## src/rtl/horn_trigger.sv

```systemverilog
// Horn pushbutton front end: synchroniser, debounce and horn-enable FSM feeding the sawtooth DAC.
// Optional timeout lockout is compiled in with `define HORN_TIMEOUT_EN.
module horn_trigger #(
  parameter int unsigned DEBOUNCE_CYCLES = 500000,
  parameter int unsigned BEEP_ON_CYCLES  = 12500000,
  parameter int unsigned BEEP_OFF_CYCLES = 12500000,
  parameter int unsigned MIN_ON_CYCLES   = 25000000,
  parameter int unsigned MAX_ON_CYCLES   = 1500000000
) (
  input  logic c50M,
  input  logic nReset,
  input  logic ButtonRaw,
  input  logic Cadence,
  output logic ButtonClean,
  output logic HornEnable,
  output logic Fault
);

  localparam int unsigned ST_MAX_A = (BEEP_ON_CYCLES > BEEP_OFF_CYCLES) ? BEEP_ON_CYCLES : BEEP_OFF_CYCLES;
  localparam int unsigned ST_MAX   = (MIN_ON_CYCLES > ST_MAX_A) ? MIN_ON_CYCLES : ST_MAX_A;
  localparam int DB_W = $clog2(DEBOUNCE_CYCLES + 1);
  localparam int ST_W = $clog2(ST_MAX) + 1;

  localparam logic [DB_W-1:0] DB_LAST  = DB_W'(DEBOUNCE_CYCLES - 1);
  localparam logic [ST_W-1:0] ON_LAST  = ST_W'(BEEP_ON_CYCLES - 1);
  localparam logic [ST_W-1:0] OFF_LAST = ST_W'(BEEP_OFF_CYCLES - 1);
  localparam logic [ST_W-1:0] MIN_LAST = ST_W'(MIN_ON_CYCLES - 1);

  typedef enum logic [1:0] {IDLE, SOUND, GAP, LOCKOUT} state_t;

  logic            sync1_q, sync2_q;
  logic [DB_W-1:0] db_cnt_q;
  logic            clean_q;
  state_t          state_q, state_d;
  logic            mode_q;
  logic [ST_W-1:0] timer_q;
  logic            horn_q;

  always_ff @(posedge c50M) begin
    if (!nReset) begin
      sync1_q  <= 1'b0;
      sync2_q  <= 1'b0;
      db_cnt_q <= '0;
      clean_q  <= 1'b0;
    end else begin
      sync1_q <= ButtonRaw;
      sync2_q <= sync1_q;
      if (sync2_q == clean_q) begin
        db_cnt_q <= '0;
      end else if (db_cnt_q == DB_LAST) begin
        clean_q  <= ~clean_q;
        db_cnt_q <= '0;
      end else begin
        db_cnt_q <= db_cnt_q + DB_W'(1);
      end
    end
  end

`ifdef HORN_TIMEOUT_EN
  localparam int TT_W = $clog2(MAX_ON_CYCLES) + 1;
  localparam logic [TT_W-1:0] TT_LAST = TT_W'(MAX_ON_CYCLES - 1);

  logic [TT_W-1:0] total_q;
  logic            fault_q;
`endif

  always_comb begin
    state_d = state_q;
    case (state_q)
      IDLE: begin
        if (clean_q) state_d = SOUND;
      end
      SOUND: begin
        // Pulsed beeps always run to completion; the level at expiry picks GAP or IDLE.
        if (mode_q) begin
          if (timer_q == ON_LAST) state_d = clean_q ? GAP : IDLE;
        end else if (!clean_q && (timer_q >= MIN_LAST)) begin
          state_d = IDLE;
        end
      end
      GAP: begin
        if (!clean_q)                 state_d = IDLE;
        else if (timer_q == OFF_LAST) state_d = SOUND;
      end
`ifdef HORN_TIMEOUT_EN
      LOCKOUT: begin
        if (!clean_q) state_d = IDLE;
      end
`endif
      default: state_d = IDLE;
    endcase
`ifdef HORN_TIMEOUT_EN
    if (((state_q == SOUND) || (state_q == GAP)) && (total_q == TT_LAST)) state_d = LOCKOUT;
`endif
  end

  always_ff @(posedge c50M) begin
    if (!nReset) begin
      state_q <= IDLE;
      timer_q <= '0;
      mode_q  <= 1'b0;
      horn_q  <= 1'b0;
    end else begin
      state_q <= state_d;
      if (state_d != state_q)  timer_q <= '0;
      else if (timer_q != '1)  timer_q <= timer_q + ST_W'(1);
      if ((state_q == IDLE) && (state_d == SOUND)) mode_q <= Cadence;
      horn_q <= (state_d == SOUND);
    end
  end

`ifdef HORN_TIMEOUT_EN
  always_ff @(posedge c50M) begin
    if (!nReset) begin
      total_q <= '0;
      fault_q <= 1'b0;
    end else begin
      // Held at zero while idle, so every activation starts its budget afresh.
      if (state_q == IDLE)
        total_q <= '0;
      else if (((state_q == SOUND) || (state_q == GAP)) && (total_q != '1))
        total_q <= total_q + TT_W'(1);
      fault_q <= (state_d == LOCKOUT);
    end
  end

  assign Fault = fault_q;
`else
  assign Fault = 1'b0;
`endif

  assign ButtonClean = clean_q;
  assign HornEnable  = horn_q;

endmodule

```

## config.mk

```make
export PLATFORM = asap7
export DESIGN_NAME = horn_trigger
export DESIGN_NICKNAME = d
export VERILOG_FILES = /design/src/rtl/horn_trigger.sv
export SDC_FILE = /design/constraint.sdc
export NUM_CORES = 1
export LEC_CHECK = 0
export BUFFER_PORTS_ARGS = -buffer_cell BUFx4_ASAP7_75t_R
export CAP_MARGIN = 20
export CORE_MARGIN = 3
export CORE_UTILIZATION = 55
export CORNER = TC
export DETAILED_ROUTE_END_ITERATION = 6
export HOLD_SLACK_MARGIN = 8.0
export PLACE_DENSITY_LB_ADDON = 0.15
export SYNTH_ARGS = -nofsm -noshare
export SYNTH_HDL_FRONTEND = slang
export SYNTH_SLANG_ARGS = --single-unit
```

## constraint.sdc

```tcl
# times in ps, capacitances in fF
create_clock -name c50M -period 810 [get_ports c50M]
set_input_delay 40.5 -clock c50M [delete_from_list [all_inputs] [get_ports c50M]]
set_output_delay 40.5 -clock c50M [all_outputs]
set_load 2 [all_outputs]
```

==> impl_metrics.yaml, run 1 <==
cts:
  clk_pin_slew_ps: 47
  clock-root-buffer: "BUFx2"
  ctsHtreeMaxLevel: 2
  cts.sinks: 51
  cts_buffer_depth: 2
  cts_tree: "done"
  numCtsBuffers: 5
  insertion_delay_ps: 58
power_and_ir_drop:
  power_density_nw_per_um2: 3201
  power_switching_share_pct: 20.27
  clockPowerShare_pct: 38.3
  peakVddDrop_uv: 1222
  finalPower_mw: 0.1266
  sequentialPowerShare_pct: 59.1
  p_leak_nw: 37.04
  p_int_mw: 0.1009
  pwr-share-comb_pct: 2.6
  p_sw_mw: 0.02566
setup_path:
  r2r_cells: 6
  reg2reg_slack_ps: 381
  r2r-end: "timer_q[0]"
  crit_arrival_ps: 485
  critical_path_required_ps: 866
  start_kind: "flop"
  startpoint: "timer_q[20]"
  cp_max_fo: 26
  crit_type: "reg -> reg"
  r2r-start: "timer_q[20]"
  end_kind: "flop"
min_path:
  min_from: "nReset"
  hold_path_depth: 3
  hold_path.class: "in -> reg"
  min_delay_worst_endpoint: "mode_q"
logic_synthesis:
  ys_ff_latch: 51
  synth_compound_area_share_pct: 9.591
  synthesis.area_um2: 37.40
  syn-instance-count: 280
  ys_types: 32
  synth-xor-area-share_pct: 7.719
  synthesis.nets: 284
  yosys.area.top_type: "DFFHQNx1"
  synthSimpleGateAreaFrac_pct: 36.26
  ys_seq_area_share_pct: 39.77
  synth_comb_area_leader: "simple AND/OR/NAND/NOR gates"
  synth_top_area_share_pct: 39.77
  synth-adder-area-share_pct: 0
  avgSynthCellArea_um2: 0.1336
  synth_area_leaders: "DFFHQNx1 40%, OR3x1 5.1%, XOR2x2 4.7%"
  ys_warn_count: 1
floorplan:
  coreArea_um2: 64.27
  io-pin-count: 7
  die_w_um: 14.25
  dieArea_um2: 202.9
  rows: 29
  die_y_um: 14.25
  initial_core_util_pct: 58.19
finish:
  drive_gt1_share_pct: 34.75
  nFillCells: 340
  syn_to_final_growth_pct: 5.769
  final_core_util_pct: 61.55
  fin_area_um2: 39.56
  layout.nets: 285
  n_antenna_cell: 0
grt:
  grt_util_all_layers_pct: 3.290
  grt_overflow: 0
  grt_pass1_wl_um: 909
  grt_max_degree: 27
  grt_pass1_vias: 2162
timing:
  fin_skew_ps: 6.719
  period_share_pct: 52.96
  finalSetupTns_ps: 0
  setup_viol: 0
  setup_ws_ps: 381.0
  final_hold_viol_count: 0
  worst_slew_pin_slew_ps: 185.5
  slew_headroom_pct: 42.03
  rsz0062_at_grt: "no"
  drv_slew: 0
  max_freq_ghz: 2.331
  period_minus_slack_ps: 429.0
run_status:
  outcome: "finished, final reports clean"
drt:
  num_vias: 2346
  ant_nets: 0
  top_layer: "M5"
  vias_per_cell: 6.900
  wl_m2_um: 236
  m3_length_um: 265
  dr.pass1.iters: 4
  wl_m4_um: 32
  wire_per_inst_um: 1.615
  drc: 0
  drtIter0Drc: 42
  wirelength_um: 549
place:
  hpwl_um: 399.4
  dpl_worst_slack_ps: 389.2
  place_congestion: 0.5544
  dpl_cell_area_um2: 38.26
  port-buffer-count: 5
run:
  drv_cap: 0
==> layout by cell type (no fill, tap or decap), types with 9 or more instances in the layout <==
cell type	n
AND2x2	9
AND3x1	20
AND3x2	15
AND4x2	11
BUFx2	9
DFFHQNx1	51
INVx1	24
NAND2x1	13
OAI21x1	12
OR2x2	10
OR3x1	22
OR4x1	15
XOR2x2	11
==> final cells by class <==
class | count | area [um2] | area share (%)
Inverter | 25 | 1.108 | 2.801
Tie cell | 1 | 0.04374 | 0.1106
Multi-Input combinational cell | 189 | 20.03 | 50.65
Timing Repair Buffer | 8 | 0.7290 | 1.843
Sequential cell | 51 | 14.87 | 37.60
Clock buffer | 8 | 1.079 | 2.728
Tap cell | 58 | 1.691 | 4.276
==> timing repair <==
item,in CTS,in global routing
resized for setup,0,0
hold buffers,3,0
setup endpoints to repair,0,0
hold endpoints to repair,5,0
setup buffers,0,0
==> sequential cells by signal, indices dropped and copies added, names as in the netlist <==
name / count
state_q: 1
ButtonClean: 1
timer_q: 26
sync1_q: 1
sync2_q: 1
mode_q: 1
db_cnt_q: 19
HornEnable: 1
==> per-stage QoR <==
step,instances,hold slack (ps)
2_1_floorplan,280,42.35
3_5_place_dp,329,62.33
5_1_grt,340,18.59
4_1_cts,340,19.26
6_report,340,20.57
3_3_place_gp,329,61.37
==> Yosys cell counts, drive strengths merged <==
master / n
AND2: 9
AND3: 35
AND4: 15
AND5: 1
AO21: 5
AOI21: 1
BUF: 14
DFFHQN: 51
INV: 25
NAND2: 13
NOR2: 4
NOR3: 3
OA21: 7
OA211: 6
OA31: 1
OAI21: 12
OR2: 11
OR3: 23
OR4: 17
OR5: 8
TIELO: 1
XNOR2: 7
XOR2: 11
==> power groups by stage <==
stage | registers (mW) | clock network [mW] | logic, mW
6_report | 0.0748 | 0.0485 | 0.00335
3_3_place_gp | 0.0783 | 0 | 0.00309
3_5_place_dp | 0.0783 | 0 | 0.00311
5_1_grt | 0.0748 | 0.0506 | 0.00353
2_1_floorplan | 0.0782 | 0 | 0.00271
4_1_cts | 0.0748 | 0.0488 | 0.00337
==> critical path, stage by stage (launching register included) <==
cell,delay [ps]
DFFHQNx1,69
OR4x2,61
OR5x1,54
OR4x1,36
AND4x2,22
OR4x1,101
OA211x2,81
==> per-layer routing <==
layer  up-vias  global-route usage [%]
M1         991                       -
M2        1252                   7.308
M3          87                   6.691
M4          16                   1.067
M5           0                  0.7834
M6           0                       0
M7           -                       0
==> worst max path at each step <==
stage / to / slack (ps) / cells after the start
global placement: timer_q[0] / 394 / 6
global route: timer_q[0] / 367 / 6
floorplan: timer_q[18] / 462 / 7
finish: timer_q[0] / 381 / 6
CTS: timer_q[0] / 384 / 6
detailed placement: timer_q[0] / 389 / 6
==> kinds of logic after synthesis <==
group | Yosys count
flops | 51
other cells | 1
xor+xnor | 18
buf+inv | 39
compound gates | 32
simple gates | 139
(Power assumes the default switching activity.)
==> run 2, diff against run 1 <==
==> constraint.sdc (replaced) <==
# times in ps, capacitances in fF
create_clock -name c50M -period 400 [get_ports c50M]
set_input_delay 20 -clock c50M [delete_from_list [all_inputs] [get_ports c50M]]
set_output_delay 20 -clock c50M [all_outputs]
set_load 2 [all_outputs]
==> run 2 against run 1 <==
- combinational power is 120% higher
- sequential cell count did not move
- count of clock-buffer cells in the layout shrank 2
- highest routed layer unchanged
- clock power grew 85%
- final area up 1.1%
- register-to-register slack worse by 360 ps
- worst hold slack got worse by 2.3 ps
- fmax up 15%
- routed wire length is 0.55% higher
- cell count is 2.1% higher
==> impl_metrics.yaml, run 2 (synthesis gave the netlist of run 1 again) <==
run_status:
  outcome: "finished, final reports clean"
grt:
  grt_overflow: 0
  grt_pass1_vias: 2256
  grt_util_all_layers_pct: 3.420
  grt_pass1_wl_um: 943
  grt_max_degree: 27
setup_path:
  cp_max_fo: 26
  reg2reg_slack_ps: 26
  r2r-end: "timer_q[0]"
  crit_type: "reg -> reg"
  crit_arrival_ps: 434
  end_kind: "flop"
  critical_path_required_ps: 459
  r2r_cells: 7
  start_kind: "flop"
  r2r-start: "timer_q[20]"
drt:
  wire_per_inst_um: 1.591
  m3_length_um: 263
  wl_m4_um: 28
  vias_per_cell: 6.893
  wirelength_um: 552
  dr.pass1.iters: 3
  ant_nets: 0
  num_vias: 2392
  drtIter0Drc: 56
  drc: 0
  wl_m2_um: 246
timing:
  period_minus_slack_ps: 374.3
  drv_slew: 0
  finalSetupTns_ps: 0
  slew_headroom_pct: 69.98
  rsz0062_at_grt: "no"
  worst_slew_pin_slew_ps: 96.06
  final_hold_viol_count: 0
  period_share_pct: 93.58
  fin_skew_ps: 7.059
  setup_viol: 0
  max_freq_ghz: 2.671
  setup_ws_ps: 25.68
finish:
  mostFrequentLayoutCells: "51 x DFFHQNx1, 24 x INVx1, 22 x OR3x1, 20 x AND3x1"
  n_antenna_cell: 0
  mostFrequentLayoutCell: "DFFHQNx1"
  regMostFlops: "timer_q"
  syn_to_final_growth_pct: 6.939
  reg_top3: "timer_q: 26 flops, db_cnt_q: 19 flops"
  layout.nets: 292
  largest_reg_flops: 26
  drive_gt1_share_pct: 36.33
power_and_ir_drop:
  power_density_nw_per_um2: 6206
  peakVddDrop_uv: 1980
  p_leak_nw: 37.86
min_path:
  min_from: "nReset"
  hold_path_depth: 3
  min_delay_worst_endpoint: "ButtonClean"
  hold_path.class: "in -> reg"
floorplan:
  die_y_um: 14.25
  rows: 29
  initial_core_util_pct: 58.19
  dieArea_um2: 202.9
  die_w_um: 14.25
  coreArea_um2: 64.27
  io-pin-count: 7
place:
  dpl_worst_slack_ps: 35.95
  port-buffer-count: 5
  place_congestion: 0.5442
  hpwl_um: 404.9
cts:
  cts_setup_buffers: 0
  cts_tree: "done"
  insertion_delay_ps: 60
  cts_buffer_depth: 2
  cts.sinks: 51
  ctsHtreeMaxLevel: 2
  numCtsBuffers: 5
  clk_pin_slew_ps: 47
  clock-root-buffer: "BUFx2"
run:
  drv_cap: 0
-- run 2: cell count changes in the layout (fill, tap and decap cells not counted), sizes merged --
cell	previous run	this run
BUF	16	21
INV	25	27
-- run 2: worst max-delay path: stages (launching register included) --
cell and delay [ps]:
DFFHQNx1 69, OR4x2 61, OR5x1 54, OR4x1 35
AND4x2 21, OR4x1 35, BUFx3 38, OA211x2 53
-- run 2: where the power goes --
part | switching [mW] | leakage [nW] | internal (mW)
logic | 0.00327 | 25.5 | 0.00393
clock network | 0.0498 | 1.21 | 0.0397
registers | 0.00109 | 11.2 | 0.150
-- run 2: worst max path at each step --
| stage | startpoint | to | slack, ps | cells past startpoint |
|---|---|---|---|---|
| 2_1_floorplan | timer_q[2] | timer_q[18] | 52 | 7 |
| 6_report | timer_q[20] | timer_q[0] | 26 | 7 |
| 3_3_place_gp | timer_q[2] | timer_q[18] | 38 | 6 |
| 4_1_cts | timer_q[2] | timer_q[18] | 30 | 6 |
| 3_5_place_dp | timer_q[2] | timer_q[18] | 36 | 6 |
| 5_1_grt | timer_q[1] | timer_q[18] | 19 | 6 |
-- run 2: layout make-up --
class,instances,area (um2)
clock buffers,6,0.8019
clock inverters,2,0.1458
fillers,337,24.28
inverters,25,1.108
multi-input cells,189,20.03
flip-flops and latches,51,14.87
well taps,58,1.691
tie cells,1,0.04374
repair buffers,15,1.298
-- run 2: per-stage QoR --
step / hold slack [ps] / total power, mW / cell area [um2] / instances / util [%]
after detailed placement: 50.66 / 0.1648 / 38.61 / 333 / 60.07
after CTS: 9.804 / 0.2493 / 39.92 / 346 / 62.11
after global placement: 50.64 / 0.1647 / 38.61 / 333 / 60.07
after floorplan: 21.85 / 0.1638 / 37.40 / 280 / -
after global routing: 13.17 / 0.2544 / 39.99 / 347 / 62.23
final: 18.31 / 0.2482 / 39.99 / 347 / 62.23
-- run 2: per-layer routing --
layer  global-route usage, %  up-vias  share of wire (%)
M3                     6.841       75                 48
M4                     1.206       17                5.1
M2                     7.568     1295                 45
M6                         0        0                  0
M1                         -     1005                  -
M5                    0.9040        0                2.5
M7                         0        -                  0
-- run 2: what timing repair did --
action                     CTS  global route
setup endpoints to repair    0             0
hold endpoints to repair     6             1
hold buffers                 5             1
gates resized for setup      0             0
==> run 3, diff against run 2 <==
==> constraint.sdc (replaced) <==
# times in ps, capacitances in fF
create_clock -name c50M -period 454 [get_ports c50M]
set_input_delay 22.7 -clock c50M [delete_from_list [all_inputs] [get_ports c50M]]
set_output_delay 22.7 -clock c50M [all_outputs]
set_load 2 [all_outputs]
==> run 3 against run 2 <==
- clock skew down 0.36 ps
- via count fell by 1.7%
- die area unchanged
- utilization is 1.1 points lower
- first-iteration DRC count is 32% lower
- cell count shrank 1.2%
- sequential power shrank 11%
- total power shrank 22%
- register-to-register slack gained 36 ps
- critical path depth unchanged
- worst hold slack worse by 1.3 ps
- sequential share of layout area increased by 0.65 points
- highest routed layer unchanged
==> impl_metrics.yaml, run 3 (synthesis gave the netlist of run 1 again) <==
min_path:
  min_from: "Cadence"
  hold_path_depth: 3
  hold_path.class: "in -> reg"
  min_delay_worst_endpoint: "mode_q"
finish:
  mostFrequentLayoutCell: "DFFHQNx1"
  syn_to_final_growth_pct: 5.106
  regMostFlops: "timer_q"
  largest_reg_flops: 26
  multi_input_area_um2: 20.03
  final-seq-area_um2: 14.87
  n_antenna_cell: 0
  drive_gt1_share_pct: 35.44
  nFillCells: 342
  mostFrequentLayoutCells: "51 x DFFHQNx1, 24 x INVx1, 22 x OR3x1, 20 x AND3x1"
  layout.nets: 289
  reg_top3: "timer_q: 26 flops, db_cnt_q: 19 flops"
grt:
  grt_pass1_wl_um: 955
  grt_pass1_vias: 2202
  grt_overflow: 0
  grt_util_all_layers_pct: 3.445
  grt_max_degree: 27
timing:
  period_share_pct: 86.49
  rsz0062_at_grt: "no"
  slew_headroom_pct: 65.99
  worst_slew_pin_slew_ps: 108.8
  drv_slew: 0
  max_freq_ghz: 2.547
  setup_viol: 0
  setup_ws_ps: 61.36
  finalSetupTns_ps: 0
  fin_skew_ps: 6.696
  period_minus_slack_ps: 392.6
  final_hold_viol_count: 0
drt:
  wl_m2_um: 247
  wl_m4_um: 31
  wire_per_inst_um: 1.636
  ant_nets: 0
  m3_length_um: 270
  dr.pass1.iters: 4
  drc: 0
  wirelength_um: 561
  num_vias: 2352
  drtIter0Drc: 38
  vias_per_cell: 6.857
  top_layer: "M5"
cts:
  ctsHtreeMaxLevel: 2
  clk_pin_slew_ps: 44
  cts.sinks: 51
  cts_tree: "done"
  clock-root-buffer: "BUFx2"
  insertion_delay_ps: 57
  cts_buffer_depth: 2
  numCtsBuffers: 5
setup_path:
  start_kind: "flop"
  startpoint: "timer_q[20]"
  r2r-end: "timer_q[25]"
  cp.depth: 7
  r2r-start: "timer_q[20]"
  cp_max_fo: 15
  path_common_cell: "OR4x1"
  critical_path_required_ps: 513
  crit_family: "simple AND/OR/NAND/NOR gates"
  crit_arrival_ps: 452
  end_kind: "flop"
  reg2reg_slack_ps: 61
  crit_buf_inv: 1
  crit_type: "reg -> reg"
  crit_slowest_cell: "OR4x1"
  path_cells: "OR4x2 > OR5x1 > OR4x1 > AND4x2 > OR4x1 > BUFx3 > AND3x2"
  r2r_cells: 7
  critPathMaxStageDelay_ps: 73
power_and_ir_drop:
  clockPowerShare_pct: 27.9
  p_leak_nw: 36.65
  peakVddDrop_uv: 1466
  power_density_nw_per_um2: 4932
  sequentialPowerShare_pct: 68.9
  p_int_mw: 0.1503
  power_switching_share_pct: 22.47
  pwr-share-comb_pct: 3.2
  p_sw_mw: 0.04355
floorplan:
  dieArea_um2: 202.9
  die_w_um: 14.25
  initial_core_util_pct: 58.19
  rows: 29
  io-pin-count: 7
  coreArea_um2: 64.27
  die_y_um: 14.25
run:
  drv_cap: 0
place:
  dpl_worst_slack_ps: 70.19
  hpwl_um: 403.8
  place_congestion: 0.5442
  port-buffer-count: 5
run_status:
  outcome: "finished, final reports clean"
run 3: cell count changes in the layout (fill, tap and decap cells not counted), sizes merged:
cell	delta
BUF	-3
INV	-1
run 3: final cells by class:
| cell class | instances | share of cell area [%] |
|---|---|---|
| Inverter | 25 | 2.819 |
| Timing Repair Buffer | 12 | 2.671 |
| Clock inverter | 1 | 0.1855 |
| Clock buffer | 6 | 1.113 |
| Multi-Input combinational cell | 189 | 50.96 |
| Sequential cell | 51 | 37.83 |
| Tap cell | 58 | 4.303 |
| Tie cell | 1 | 0.1113 |
run 3: worst max-delay path by stage:
stage	endpoint	slack, ps
global route	timer_q[25]	52
global placement	timer_q[24]	77
CTS	timer_q[25]	64
finish	timer_q[25]	61
detailed placement	timer_q[17]	70
floorplan	timer_q[18]	106
run 3: worst min-delay path: stages:
cell	delay, ps
BUFx4	22
OR4x1	34
AND3x1	17
run 3: repair_timing:
| item | in CTS | in global routing |
|---|---|---|
| endpoints found under the hold margin | 6 | 0 |
| hold buffers | 5 | 0 |
| resized for setup | 0 | 0 |
| setup buffers | 0 | 0 |
run 3: through the flow:
stage / power (mW) / hold slack (ps) / cell area [um2] / std cells / utilization, %
5_1_grt: 0.1986 / 14.34 / 39.31 / 343 / 61.16
3_5_place_dp: 0.1452 / 53.50 / 38.43 / 331 / 59.80
3_3_place_gp: 0.1452 / 53.31 / 38.43 / 331 / 59.80
4_1_cts: 0.1951 / 14.33 / 39.31 / 343 / 61.16
2_1_floorplan: 0.1444 / 24.55 / 37.40 / 280 / -
6_report: 0.1939 / 17.00 / 39.31 / 343 / 61.16
run 3: power by group through the flow:
stage / Combinational, mW / Clock (mW) / Sequential [mW]
2_1_floorplan: 0.00481 / 0 / 0.140
3_3_place_gp: 0.00547 / 0 / 0.140
3_5_place_dp: 0.00548 / 0 / 0.140
4_1_cts: 0.00626 / 0.0553 / 0.134
5_1_grt: 0.00660 / 0.0585 / 0.134
6_report: 0.00620 / 0.0541 / 0.134
run 3: layer usage:
layer,GRT usage [%],up-vias
M7,0,-
M4,1.067,14
M1,-,998
M6,0,0
M3,6.511,68
M2,8.108,1272
M5,1.004,0
